## src/rtl/scroll_name_display.sv

```systemverilog
// Multiplexed 7-segment scan driver: walks the anodes at a prescaled rate and
// shows a DIGITS-wide window, optionally scrolling, over a MSG_LEN-character buffer.
module scroll_name_display #(
  parameter int DIGITS     = 8,
  parameter int MSG_LEN    = 16,
  parameter int PRESCALE   = 50000,
  parameter int SCROLL_DIV = 512
) (
  input  logic                       clk,
  input  logic                       reset,
  input  logic                       msg_we,
  input  logic [$clog2(MSG_LEN)-1:0] msg_addr,
  input  logic [4:0]                 msg_char,
  input  logic                       scroll_en,
  input  logic                       blank,
  input  logic [DIGITS-1:0]          dp_mask,
  output logic [DIGITS-1:0]          an,
  output logic [6:0]                 seg,
  output logic                       dp
);

  localparam int AW = $clog2(MSG_LEN);
  localparam int DW = (DIGITS > 1) ? $clog2(DIGITS) : 1;
  localparam int PW = $clog2(PRESCALE);
  localparam int SW = (SCROLL_DIV > 1) ? $clog2(SCROLL_DIV) : 1;

  localparam logic [PW-1:0] PCNT_LAST = PW'(PRESCALE - 1);
  localparam logic [SW-1:0] SCNT_LAST = SW'(SCROLL_DIV - 1);
  localparam logic [DW-1:0] D_LAST    = DW'(DIGITS - 1);

  logic [PW-1:0]     pcnt_r, pcnt_nxt_s;
  logic [DW-1:0]     d_r, d_nxt_s;
  logic [SW-1:0]     scnt_r, scnt_nxt_s;
  logic [AW-1:0]     scroll_pos_r, scroll_pos_nxt_s;
  logic [4:0]        msg_buf_r [MSG_LEN];
  logic              tick_s, step_s;
  logic [AW-1:0]     rd_addr_s;
  logic [4:0]        char_s;
  logic [DIGITS-1:0] one_hot_s;

  // Active-low gfedcba pattern for each character code; unknown codes are dark.
  function automatic logic [6:0] glyph(input logic [4:0] code);
    logic [6:0] g;
    case (code)
      5'h00: g = 7'h40;
      5'h01: g = 7'h79;
      5'h02: g = 7'h24;
      5'h03: g = 7'h30;
      5'h04: g = 7'h19;
      5'h05: g = 7'h12;
      5'h06: g = 7'h02;
      5'h07: g = 7'h78;
      5'h08: g = 7'h00;
      5'h09: g = 7'h10;
      5'h0A: g = 7'h08;
      5'h0B: g = 7'h03;
      5'h0C: g = 7'h46;
      5'h0D: g = 7'h21;
      5'h0E: g = 7'h06;
      5'h0F: g = 7'h0E;
      5'h10: g = 7'h09;
      5'h11: g = 7'h47;
      5'h12: g = 7'h2B;
      5'h13: g = 7'h23;
      5'h14: g = 7'h0C;
      5'h15: g = 7'h2F;
      5'h16: g = 7'h41;
      5'h17: g = 7'h11;
      5'h18: g = 7'h3F;
      default: g = 7'h7F;
    endcase
    return g;
  endfunction

  // Next-state logic for prescaler, digit walker and scroll position.
  always_comb begin
    tick_s = (pcnt_r == PCNT_LAST);
    step_s = tick_s && scroll_en && (scnt_r == SCNT_LAST);

    if (tick_s) begin
      pcnt_nxt_s = {PW{1'b0}};
    end else begin
      pcnt_nxt_s = pcnt_r + PW'(1'b1);
    end

    if (!tick_s) begin
      d_nxt_s = d_r;
    end else if (d_r == D_LAST) begin
      d_nxt_s = {DW{1'b0}};
    end else begin
      d_nxt_s = d_r + DW'(1'b1);
    end

    // Holding scnt at zero while disabled makes the first step a full period away.
    if (!scroll_en) begin
      scnt_nxt_s = {SW{1'b0}};
    end else if (!tick_s) begin
      scnt_nxt_s = scnt_r;
    end else if (scnt_r == SCNT_LAST) begin
      scnt_nxt_s = {SW{1'b0}};
    end else begin
      scnt_nxt_s = scnt_r + SW'(1'b1);
    end

    if (step_s) begin
      scroll_pos_nxt_s = scroll_pos_r + AW'(1'b1);
    end else begin
      scroll_pos_nxt_s = scroll_pos_r;
    end
  end

  // Window read: the address wraps by truncation at MSG_LEN.
  always_comb begin
    rd_addr_s = scroll_pos_r + AW'(d_r);
    char_s    = msg_buf_r[rd_addr_s];
    one_hot_s = {{(DIGITS-1){1'b0}}, 1'b1} << d_r;
  end

  // Counter state registers.
  always_ff @(posedge clk) begin
    if (reset) begin
      pcnt_r       <= {PW{1'b0}};
      d_r          <= {DW{1'b0}};
      scnt_r       <= {SW{1'b0}};
      scroll_pos_r <= {AW{1'b0}};
    end else begin
      pcnt_r       <= pcnt_nxt_s;
      d_r          <= d_nxt_s;
      scnt_r       <= scnt_nxt_s;
      scroll_pos_r <= scroll_pos_nxt_s;
    end
  end

  // Message buffer; reset fills it with the blank code.
  always_ff @(posedge clk) begin
    if (reset) begin
      for (int i = 0; i < MSG_LEN; i++) begin
        msg_buf_r[i] <= 5'h1F;
      end
    end else if (msg_we) begin
      msg_buf_r[msg_addr] <= msg_char;
    end
  end

  // Registered display drive; an, seg and dp always change together.
  always_ff @(posedge clk) begin
    if (reset) begin
      an  <= {DIGITS{1'b1}};
      seg <= 7'h7F;
      dp  <= 1'b1;
    end else begin
      seg <= glyph(char_s);
      if (blank) begin
        an <= {DIGITS{1'b1}};
        dp <= 1'b1;
      end else begin
        an <= ~one_hot_s;
        dp <= ~dp_mask[d_r];
      end
    end
  end

endmodule

```

## config.mk

```make
export PLATFORM = ihp-sg13g2
export DESIGN_NAME = scroll_name_display
export DESIGN_NICKNAME = d
export VERILOG_FILES = /design/src/rtl/scroll_name_display.sv
export SDC_FILE = /design/constraint.sdc
export NUM_CORES = 1
export LEC_CHECK = 0
export BUFFER_PORTS_ARGS = -buffer_cell sg13g2_buf_2
export CAP_MARGIN = 30
export CORE_UTILIZATION = 65
export DETAILED_ROUTE_END_ITERATION = 16
export GPL_TIMING_DRIVEN = 0
export PLACE_DENSITY = 0.88
export SYNTH_ARGS = -nofsm -noshare
export SYNTH_HDL_FRONTEND = slang
export SYNTH_SLANG_ARGS = --single-unit
export TNS_END_PERCENT = 30
```

## constraint.sdc

```tcl
create_clock -name clk -period 3.23 [get_ports clk]
set_input_delay 0.323 -clock clk [delete_from_list [all_inputs] [get_ports clk]]
set_output_delay 0.323 -clock clk [all_outputs]
set_load 0.03 [all_outputs]
```

==> summary.md, run 1 <==
| Metric | Value |
|---|---|
| Count of input and output buffers | `33` |
| Number of buffers added for setup after CTS | `0` |
| Synthesized flop and latch total | `between 100 and 150` |
| Element type at the critical path end | `register` |
| Area growth, synth to finish | `21.1%` |
| Cell type contributing the most total cell area after synthesis | `dfrbpq_1` |
| Fraction of synthesized cell area taken by the top area cell type | `a little over half` |
| Instance area after placement | `around 0.013 mm^2` |
| TritonCTS buffer count | `a little under 50` |
| Critical Path Start | `d_r[1]` |
| Sequential fraction of the synthesis area | `a little over half` |
| Std-Cell Rows | `34` |
| Final hold viol count | `0` |
| Slowest cell delay on critical path | `roughly 300 ps` |
| Max-slew violation count | `0` |
| Type of the tightest min-delay check | `primary input to register` |
| Synthesized area per cell | `around 19 um^2` |
| IO Pins | `38` |
| Global-route wire length before repair | `roughly 37000 um` |
| Effective utilization at floorplan | `67.3%` |
| Total grt overflow | `0` |
| Post-layout min period | `around 2500 ps` |
| Count of hold-fix buffers inserted at cts | `0` |
| Result of the run | `complete, but fails checks` |
| Max Clock Skew | `around 15 ps` |
| Overall power of the completed layout | `around 3.3 mW` |
| Die Wd | `168 um` |
| Pins over their fanout limit | `1` |
| Vertical extent of the die | `about 170 um` |
| CTS tree | `done` |
| Endpoint of the worst-slack reg-to-reg timing path | `seg[2]` |
| Well tap count | `0` |
| Worst-path maximum fanout | `8` |
| Number of distinct library cells after synthesis | `36` |
| Max layer used | `Metal5` |
| Worst-case vdd ir drop | `2.98 mV` |
| Placed wire-length estimate | `around 16000 um` |
| Clock net sink count | `approximately 130` |
| Power per unit of standard cell area | `~240 mW/mm^2` |
| Minimum setup slack among reg-to-reg paths | `about 720 ps` |
| Post-DRT Antenna Nets | `0` |
| Post-route fraction of the period consumed by the critical path | `77.8%` |
| CP startpoint kind | `register` |
| Placer congestion estimate | `between 0.4 and 0.5` |
| Gate Count Post-Synth | `roughly 600` |
| Wire length on Metal4 | `about 2200 um` |
| Fraction of layout cells with a size suffix above 1 | `12.6%` |
| Std-Cell Core Area | `about 0.017 mm^2` |
| Achievable clock frequency | `between 300 and 400 MHz` |
| Start of the worst register-to-register path | `d_r[1]` |
| DRC Markers | `0` |
| Maximum buffer depth of the clock tree | `3` |
| Required time at the worst-slack endpoint | `around 3500 ps` |
| Critical path, cell by cell | `buf_8, buf_1, xnor2_1, xnor2_1, buf_2, buf_1, mux4_1, mux4_1, buf_4, buf_4, buf_1, nand2_1, o21ai_1, a221oi_1, o21ai_1` |
| Pin count of the biggest net entering global routing | `17` |
| Routed wire per std cell | `between 20 and 30 um` |
| Worst path most repeated cell | `buf_1` |
| Pre-CTS setup slack | `about 800 ps` |
| Worst Reg-to-Reg Cells | `15` |
| Clock edge transition at the registers on the reported setup and hold paths | `about 40 ps` |
| Sum of negative setup slack | `0 ps` |
| Worst Setup Path Type | `register to register` |
| NumNets Final | `between 800 and 900` |
| Wire length on Metal3 | `between 8000 and 9000 um` |
| Count of inserted antenna diode cells | `0` |
| Antenna violations before repair | `0` |
| Global router's overall resource usage | `between 10% and 20%` |
| Total setup violations reported at the end of the flow | `0` |
| Average vias per placed instance | `about 6.3` |
| Arrival time of data at the critical path endpoint | `2810 ps` |
| Iteration count of the initial detailed-routing pass | `4` |
| Slowest-stage cell, CP | `buf_1` |
| Dominant synthesized flop cell | `dfrbpq_1` |
| Slew at the pin with the worst max-slew slack | `a little over 500 ps` |
| Relative slew slack | `79.3%` |
| Count of warnings emitted by yosys | `1` |
| Total routed wirelength | `~23000 um` |
| Metal2 Routed Length | `approximately 12000 um` |
| Post-Syn Area | `about 0.011 mm^2` |
| Drt initial violations | `407` |
| Last element of the critical path | `seg[2]` |
| Via count of the first global-routing pass | `around 5400` |
| Via Count | `5380` |
| Cell types with the largest area share after synthesis | `dfrbpq_1 (55%), mux4_1 (9.0%), nor3_1 (6.7%)` |
| Unrepaired setup endpoints after global routing | `no` |
| Static Leakage | `~300 nW` |
| Die footprint | `~0.028 mm^2` |
| Worst setup slack after layout | `slightly above 700 ps` |
| Max_cap viols | `0` |
| Post-route standard cell area excluding fillers | `~0.014 mm^2` |
| Resized cells post-CTS | `0` |
| Clock latency on the worst-skew pair | `approximately 430 ps` |
| CTS H-Tree Depth | `5` |
| Violated checks | `max-fanout violations` |
| Clock root buffer | `buf_4` |
area by class of cell:
class,count,area (um^2)
inverter,15,83.5
timing repair buffer,80,640
multi-input combinational,396,4600
fill,600,3150
sequential,128,6270
clock buffer,49,856
buffer,55,494
tie,128,929
through the flow:
step,hold slack (ps),std cells,utilization (%)
after floorplan,281,722,-
after global routing,76.6,851,81.5
after detailed placement,300,802,76.5
after global placement,292,755,74.5
after CTS,82.2,851,81.5
final,97.4,851,81.5
worst min path at each step:
stage | depth (start not counted) | to | start
floorplan | 1 | pcnt_r[0] | pcnt_r[0]
global placement | 1 | pcnt_r[0] | pcnt_r[0]
detailed placement | 1 | pcnt_r[0] | pcnt_r[0]
CTS | 3 | scnt_r[8] | scroll_en
global route | 3 | dp | blank
finish | 3 | scnt_r[8] | scroll_en
cells in the final DEF (no fill, tap or decap), types with 8 or more instances in the layout:
cell type  netlist  layout
xnor2_1         20      20
buf_8            3      19
and2_1           8       8
buf_4            4      37
buf_1           39      86
a21oi_1         76      76
nor2_1          53      53
nand2_1         25      25
nor2b_1         12      12
inv_1           14      14
nor3_1          84      84
nand3_1         16      16
mux4_1          27      27
tiehi            1     128
xor2_1          18      18
buf_2            9      42
dfrbpq_1       128     128
o21ai_1         18      18
power by group:
group          switching, mW  internal [mW]  total [mW]
logic                 0.0728         0.0314       0.104
registers            0.00738           2.00        2.01
clock network          0.465          0.734        1.20
total                  0.545           2.76        3.31
synth_stat cells (8+ instances only):
| cell | instances |
|---|---|
| nand2_1 | 25 |
| nor2b_1 | 12 |
| buf_2 | 9 |
| nor3_1 | 84 |
| nor2_1 | 53 |
| a21oi_1 | 76 |
| inv_1 | 14 |
| and2_1 | 8 |
| dfrbpq_1 | 128 |
| xor2_1 | 18 |
| o21ai_1 | 18 |
| buf_1 | 39 |
| nand3_1 | 16 |
| mux4_1 | 27 |
| xnor2_1 | 20 |
kinds of logic (layout without fill, tap and decap cells):
logic type / count (synthesis) / after routing / share of synthesized area, %
AND/OR/NAND/NOR: 224 / 224 / 17.3
AO/OA/AOI/OAI: 103 / 103 / 8.46
flip-flops: 128 / 128 / 54.7
other: 1 / 128 / 0.0634
buffers and inverters: 70 / 199 / 5.04
XOR/XNOR: 38 / 38 / 4.81
multiplexers: 31 / 31 / 9.61
critical path: cells and delay by family, from the launching register on:
kind,cells,cell delay [ps]
AOI/OAI and AO/OA,3,330
xor gates and xnor gates,2,280
buffers and inverters,7,1010
DFF,1,190
muxes,2,470
and+or+nand+nor,1,90
routing by layer:
| layer | GRT usage (%) | up-vias |
|---|---|---|
| Metal1 | - | 2610 |
| Metal2 | 31.6 | 2476 |
| Metal3 | 14.8 | 284 |
| Metal4 | 1.44 | 10 |
| Metal5 | 0 | - |
registers in the layout, summed over array words and instances (netlist names):
signal / flops
scroll_pos_r: 4
scnt_r: 9
d_r: 3
pcnt_r: 16
an: 8
seg: 7
msg_buf_r: 80
dp: 1
(Power assumes the default switching activity.)
==> run 2: changes to the inputs <==
- ABC_AREA: unset -> 1
- CORE_UTILIZATION: 65 -> 55
- PLACE_DENSITY: 0.88 -> 0.78
- clock period: 3.23 -> 2.03 ns (I/O delays scaled with it)
==> summary.md, run 2 <==
| Metric | Value |
|---|---|
| Result of the run | `complete, but fails checks` |
| Fraction of layout cells with a size suffix above 1 | `a little under a fifth` |
| Share of synthesized cell area in and, or, nand and nor gates | `28.1%` |
| Global-route wire length before repair | `~38000 um` |
| Most used standard cells in the synthesized netlist | `nand2_1 (139), dfrbpq_1 (128), inv_1 (123)` |
| Placer congestion estimate | `between 0.4 and 0.5` |
| Clock net sink count | `approximately 130` |
| Global router's overall resource usage | `around a tenth` |
| Die footprint | `approximately 0.034 mm^2` |
| Worst-case vdd ir drop | `9.00 mV` |
| Arrival time of data at the critical path endpoint | `2190 ps` |
| Total setup violations reported at the end of the flow | `0` |
| Number of distinct library cells after synthesis | `35` |
| Dominant synthesized flop cell | `dfrbpq_1` |
| Fraction of synthesized cell area taken by the top area cell type | `approximately half` |
| Max Clock Skew | `22.5 ps` |
| DRC Markers | `0` |
| Max_cap viols | `0` |
| Well tap count | `0` |
| Metal3 Track Usage GR | `about 15%` |
| Post-DRT Antenna Nets | `0` |
| Post-Route Hold Slack | `between 20 and 25 ps` |
| Post-Syn Area | `around 0.012 mm^2` |
| Area growth, synth to finish | `25.6%` |
| Synthesized area per cell | `around 15 um^2` |
| GR Metal4 Demand/Resource | `less than 1%` |
| Total routed wirelength | `roughly 24000 um` |
| Complex-gate fraction of the synthesized area | `10.6%` |
| Element type at the critical path end | `register` |
| Count of hold-fix buffers inserted at cts | `0` |
| Antenna violations before repair | `0` |
| Post-layout min period | `1940 ps` |
| Violated checks | `max-fanout violations` |
| Sum of negative setup slack | `0 ps` |
| Via count of the first global-routing pass | `around 6000` |
| Placed wire-length estimate | `about 18000 um` |
| Power per unit of standard cell area | `~420 mW/mm^2` |
| Total grt overflow | `0` |
| Highest-utilization routing layer at the global route stage | `Metal2` |
| Iteration count of the initial detailed-routing pass | `4` |
| Most common library cell in the layout ignoring fill and taps | `nand2_1` |
| Average vias per placed instance | `between 5 and 6` |
| Count of warnings emitted by yosys | `1` |
| FILL cells | `1036` |
| Via Count | `6051` |
| Max-slew violation count | `0` |
| Gate Count Post-Synth | `roughly 840` |
| IO Pins | `38` |
| Slew at the pin with the worst max-slew slack | `around 500 ps` |
| Drt initial violations | `between 300 and 400` |
| NumNets Final | `1120` |
| Most frequent cell after synthesis | `nand2_1` |
| Largest Register | `msg_buf_r` |
| Effective utilization at floorplan | `56.3%` |
| Cell types with the largest area share after synthesis | `dfrbpq_1 (50%), nand2_1 (8.1%), a22oi_1 (7.3%)` |
| Achievable clock frequency | `between 500 and 600 MHz` |
| Share of the synthesized netlist area taken by xor and xnor gates | `less than 1%` |
| CTS H-Tree Depth | `5` |
| Biggest regs | `msg_buf_r x80, pcnt_r x16, scnt_r x9` |
| Most frequent cells in the layout | `nand2_1 (136), tiehi (128), dfrbpq_1 (127)` |
| CP startpoint kind | `register` |
| Flip-flop and latch area | `~0.0063 mm^2` |
| Cell type contributing the most total cell area after synthesis | `dfrbpq_1` |
| Worst Setup Path Type | `register to register` |
| Maximum buffer depth of the clock tree | `3` |
| Pins over their fanout limit | `1` |
| Sequential fraction of the synthesis area | `between 50 and 60%` |
| Post-route fraction of the period consumed by the critical path | `between 90% and 100%` |
| Synthesized flop and latch total | `~130` |
| Routed wire per std cell | `roughly 22 um` |
| Main combinational cell family by area after synthesis | `simple AND/OR/NAND/NOR gates` |
| Std-Cell Rows | `39` |
| Clock root buffer | `buf_8` |
| Die Wd | `about 190 um` |
| Overall power of the completed layout | `approximately 6.6 mW` |
| Pin count of the biggest net entering global routing | `17` |
| Number of flip-flops under the largest register name | `80` |
| Relative slew slack | `between 80% and 90%` |
| Static Leakage | `around 500 nW` |
| Clock latency on the worst-skew pair | `about 370 ps` |
| Required time at the worst-slack endpoint | `2280 ps` |
| CTS tree | `done` |
| Multi-input gate area in the final layout | `approximately 0.005 mm^2` |
| Vertical extent of the die | `185 um` |
| Final hold viol count | `0` |
| Std-Cell Core Area | `about 0.022 mm^2` |
| Worst-path maximum fanout | `8` |
| Clock edge transition at the registers on the reported setup and hold paths | `20 ps` |
| Metal2 Track Usage GR | `24.2%` |
| Final standard cell utilization of the core | `70.8%` |
| Type of the tightest min-delay check | `primary input to register` |
| Mux contribution to synthesized area | `less than 1%` |
| Count of input and output buffers | `36` |
| TritonCTS buffer count | `49` |
| Count of inserted antenna diode cells | `0` |
run 2: kinds of logic after synthesis:
family                    after synthesis
and+or+nand+nor                       406
buffers and inverters                 168
DFF                                   128
AOI/OAI and AO/OA                     126
xor gates and xnor gates                6
muxes                                   2
other                                   1
run 2: repair_timing:
| action | in CTS | in global routing |
|---|---|---|
| setup buffers | 5 | 14 |
| gates resized for setup | 11 | 15 |
| pin swaps | 2 | 6 |
| setup endpoints to repair | 7 | 7 |
run 2: worst paths after layout:
kind,end,depth (start not counted),slack (ps),from
max,seg[0],19,90,d_r[0]
min,scnt_r[8],3,20,scroll_en
max reg2reg,seg[0],19,90,d_r[0]
min reg2reg,pcnt_r[0],1,270,pcnt_r[0]
run 2: metrics by stage:
| stage | instance area, um^2 | std cells | setup slack [ps] |
|---|---|---|---|
| floorplan | 13400 | 964 | 489 |
| global placement | 13700 | 1000 | 115 |
| detailed placement | 13900 | 1028 | -410 |
| CTS | 15500 | 1082 | -2.52 |
| global route | 15600 | 1096 | -19.4 |
| finish | 15600 | 1096 | 93.9 |
run 2: layout make-up:
| type | count | share of cell area [%] |
|---|---|---|
| Buffer | 39 | 3.12 |
| Tie cell | 128 | 5.95 |
| Inverter | 129 | 4.70 |
| Sequential cell | 128 | 40.2 |
| Multi-Input combinational cell | 540 | 31.7 |
| Timing Repair Buffer | 83 | 4.75 |
| Clock buffer | 49 | 9.63 |
run 2: where the power goes:
part           internal [mW]  total (mW)  switching [mW]
sequential              3.19        3.19         0.00795
combinational         0.0438       0.166           0.122
clock                   2.33        3.26           0.932
total                   5.56        6.62            1.06
run 2: worst max-delay path: stages (launching register included):
cell      delay (ps)
dfrbpq_1         190
buf_8             90
xnor2_1          100
buf_2            130
buf_1            130
buf_8            100
buf_4            120
nand2_2           50
nand2_1           50
nand2_1           60
nand2_1           60
nand2_2           60
nand3_1           70
nand2_2          120
nor2_2           140
buf_1            110
nand2_2           60
a21oi_1           80
o21ai_1           70
nand2_1           30
run 2: per-layer routing:
| layer | vias up | wire length [um] |
|---|---|---|
| Metal2 | 2687 | 12800 |
| Metal5 | - | 24 |
| Metal1 | 3217 | - |
| Metal3 | 143 | 10400 |
| Metal4 | 4 | 956 |
==> run 3: changes to the inputs <==
- CORE_ASPECT_RATIO: unset -> 2
- CORE_UTILIZATION: 55 -> 56
- CTS_BUF_LIST: unset -> sg13g2_buf_4 sg13g2_buf_8
- PLACE_DENSITY: 0.78 -> 0.8
==> summary.md, run 3 (synthesis gave the netlist of run 2 again) <==
| Metric | Value |
|---|---|
| Post-route standard cell area excluding fillers | `about 0.015 mm^2` |
| Relative slew slack | `80.8%` |
| Slowest-stage cell, CP | `buf_1` |
| Most common library cell in the layout ignoring fill and taps | `nand2_1` |
| Via count of the first global-routing pass | `5895` |
| Multi-input gate area in the final layout | `between 0.004 and 0.005 mm^2` |
| Number of flip-flops under the largest register name | `80` |
| Max_cap viols | `0` |
| Fraction of power spent switching nets | `roughly 16%` |
| Overall power of the completed layout | `~6.0 mW` |
| Clock network fraction of total power | `43.7%` |
| Worst Reg-to-Reg Cells | `16` |
| Static Leakage | `507 nW` |
| Global router's overall resource usage | `10.4%` |
| Post-DRT Antenna Nets | `0` |
| Well tap count | `0` |
| Placed wire-length estimate | `~20000 um` |
| Wire length on Metal4 | `a little over 3000 um` |
| Maximum buffer depth of the clock tree | `3` |
| Total internal power | `4.99 mW` |
| Wire length on Metal3 | `8790 um` |
| Type of the tightest min-delay check | `primary input to register` |
| Biggest regs | `msg_buf_r x80, pcnt_r x16, scnt_r x9` |
| FILL cells | `approximately 1100` |
| Worst path most repeated cell | `nand2_1` |
| IO Pins | `38` |
| Via Count | `6299` |
| Post-route fraction of the period consumed by the critical path | `95.6%` |
| Required time at the worst-slack endpoint | `about 2200 ps` |
| Net switching power | `around 0.98 mW` |
| Result of the run | `complete, but fails checks` |
| Pins over their fanout limit | `1` |
| Combinational share of power | `between 2 and 3%` |
| Placer congestion estimate | `approximately 0.48` |
| CTS tree | `done` |
| Count of inserted antenna diode cells | `0` |
| Fraction of layout cells with a size suffix above 1 | `a little under a fifth` |
| Die Wd | `approximately 140 um` |
| Violated checks | `max-fanout violations` |
| Pre-CTS setup slack | `-177 ps` |
| CTS H-Tree Depth | `5` |
| TritonCTS buffer count | `roughly 50` |
| Sequential group share of total power | `around 54%` |
| Worst-path maximum fanout | `8` |
| Count of hold-fix buffers inserted at cts | `0` |
| DP Cell Count | `a little over 1000` |
| Largest Register | `msg_buf_r` |
| CP startpoint kind | `register` |
| Power per unit of standard cell area | `~400 mW/mm^2` |
| Arrival time of data at the critical path endpoint | `~2100 ps` |
| Start of the worst register-to-register path | `d_r[0]` |
| DRC Markers | `0` |
| Worst-case vdd ir drop | `between 8 and 9 mV` |
| Drt initial violations | `584` |
| Element type at the critical path end | `register` |
| Clock net sink count | `around 130` |
| Endpoint of the worst-slack reg-to-reg timing path | `seg[0]` |
| Most frequent cells in the layout | `nand2_1 (138), dfrbpq_1 (128), tiehi (128)` |
| Max Clock Skew | `between 7 and 8 ps` |
| Effective utilization at floorplan | `56.9%` |
| Worst setup slack after layout | `~90 ps` |
| Global-route wire length before repair | `between 30000 and 40000 um` |
| Iteration count of the initial detailed-routing pass | `5` |
| Final non-filler cell total | `between 1000 and 1500` |
| NumNets Final | `approximately 1100` |
| Max-slew violation count | `0` |
| Flip-flop and latch area | `0.00627 mm^2` |
| Instance area after placement | `0.0139 mm^2` |
| Routed wire per std cell | `~24 um` |
| Slowest cell delay on critical path | `220 ps` |
| Total setup violations reported at the end of the flow | `0` |
| Total routed wirelength | `26200 um` |
| Count of input and output buffers | `36` |
| Area growth, synth to finish | `22.1%` |
| Std-Cell Core Area | `0.0219 mm^2` |
| Clock root buffer | `buf_8` |
| Pin count of the biggest net entering global routing | `17` |
| Total grt overflow | `0` |
| Final hold viol count | `0` |
| Antenna violations before repair | `0` |
| Achievable clock frequency | `between 500 and 600 MHz` |
| Critical Path Start | `d_r[0]` |
| Metal2 Routed Length | `around 14000 um` |
| Die footprint | `between 0.03 and 0.04 mm^2` |
| Last element of the critical path | `seg[0]` |
| Final standard cell utilization of the core | `slightly below 70%` |
| Clock latency on the worst-skew pair | `about 300 ps` |
| Minimum setup slack among reg-to-reg paths | `about 90 ps` |
| Post-layout min period | `1940 ps` |
| Average vias per placed instance | `between 5 and 6` |
| Clock edge transition at the registers on the reported setup and hold paths | `20 ps` |
| Critical path, cell by cell | `buf_8, nand2_2, buf_1, buf_1, nand3_1, nand2_1, nand2_1, nand2_1, nand2_2, nand3_1, nand2_1, nand3_1, nand2_1, nand2_1, o21ai_1, nand2_1` |
| Std-Cell Rows | `55` |
| Vertical extent of the die | `246 um` |
| Slew at the pin with the worst max-slew slack | `483 ps` |
| Worst Setup Path Type | `register to register` |
run 3: changes by cell type in the layout (fill, tap and decap cells not counted), sizes merged:
| cell | before | now |
|---|---|---|
| buf | 171 | 162 |
run 3: metrics by stage:
stage	setup TNS (ps)	hold slack, ps
final	0	113
after floorplan	0	246
after global routing	-49.7	85.6
after CTS	-12.2	97.0
after detailed placement	-1060	271
after global placement	0	264
run 3: what timing repair did:
item                                   in CTS  in global routing
cloned                                      0                  0
pin swaps                                   3                  7
resized for setup                           5                 13
endpoints found under the hold margin       0                  0
setup endpoints to repair                   7                  7
setup buffers                               1                  9
run 3: power by group through the flow:
stage	logic (mW)	registers, mW	clock network [mW]
floorplan	0.0984	3.22	0
global placement	0.152	3.21	0
detailed placement	0.161	3.22	0
CTS	0.162	3.19	2.62
global route	0.188	3.19	2.74
finish	0.170	3.19	2.61
run 3: cell type report:
class / instances / area share (%)
plain buffers: 39 / 3.21
inverters: 129 / 4.84
clock buffers: 49 / 7.61
flip-flops and latches: 128 / 41.3
tie cells: 128 / 6.11
multi-input cells: 540 / 32.5
repair buffers: 74 / 4.43
run 3: how the worst min path moves through the flow:
stage	endpoint	slack, ps	startpoint	cells after the start
6_report	an[3]	110	blank	3
5_1_grt	an[3]	90	blank	3
4_1_cts	an[3]	100	blank	3
3_5_place_dp	pcnt_r[0]	270	pcnt_r[0]	1
3_3_place_gp	pcnt_r[0]	260	pcnt_r[0]	1
2_1_floorplan	pcnt_r[0]	250	pcnt_r[0]	1
run 3: layer usage:
| layer | global-route usage [%] | share of wire, % |
|---|---|---|
| Metal5 | 0 | 0.011 |
| Metal4 | 2.39 | 12 |
| Metal3 | 12.3 | 33 |
| Metal2 | 29.1 | 55 |
run 3: critical path, delay by kind of cell (launching register included):
family          cells  cell delay [ps]
compound gates      1              100
flops               1              190
buf+inv             3              450
simple gates       12             1050
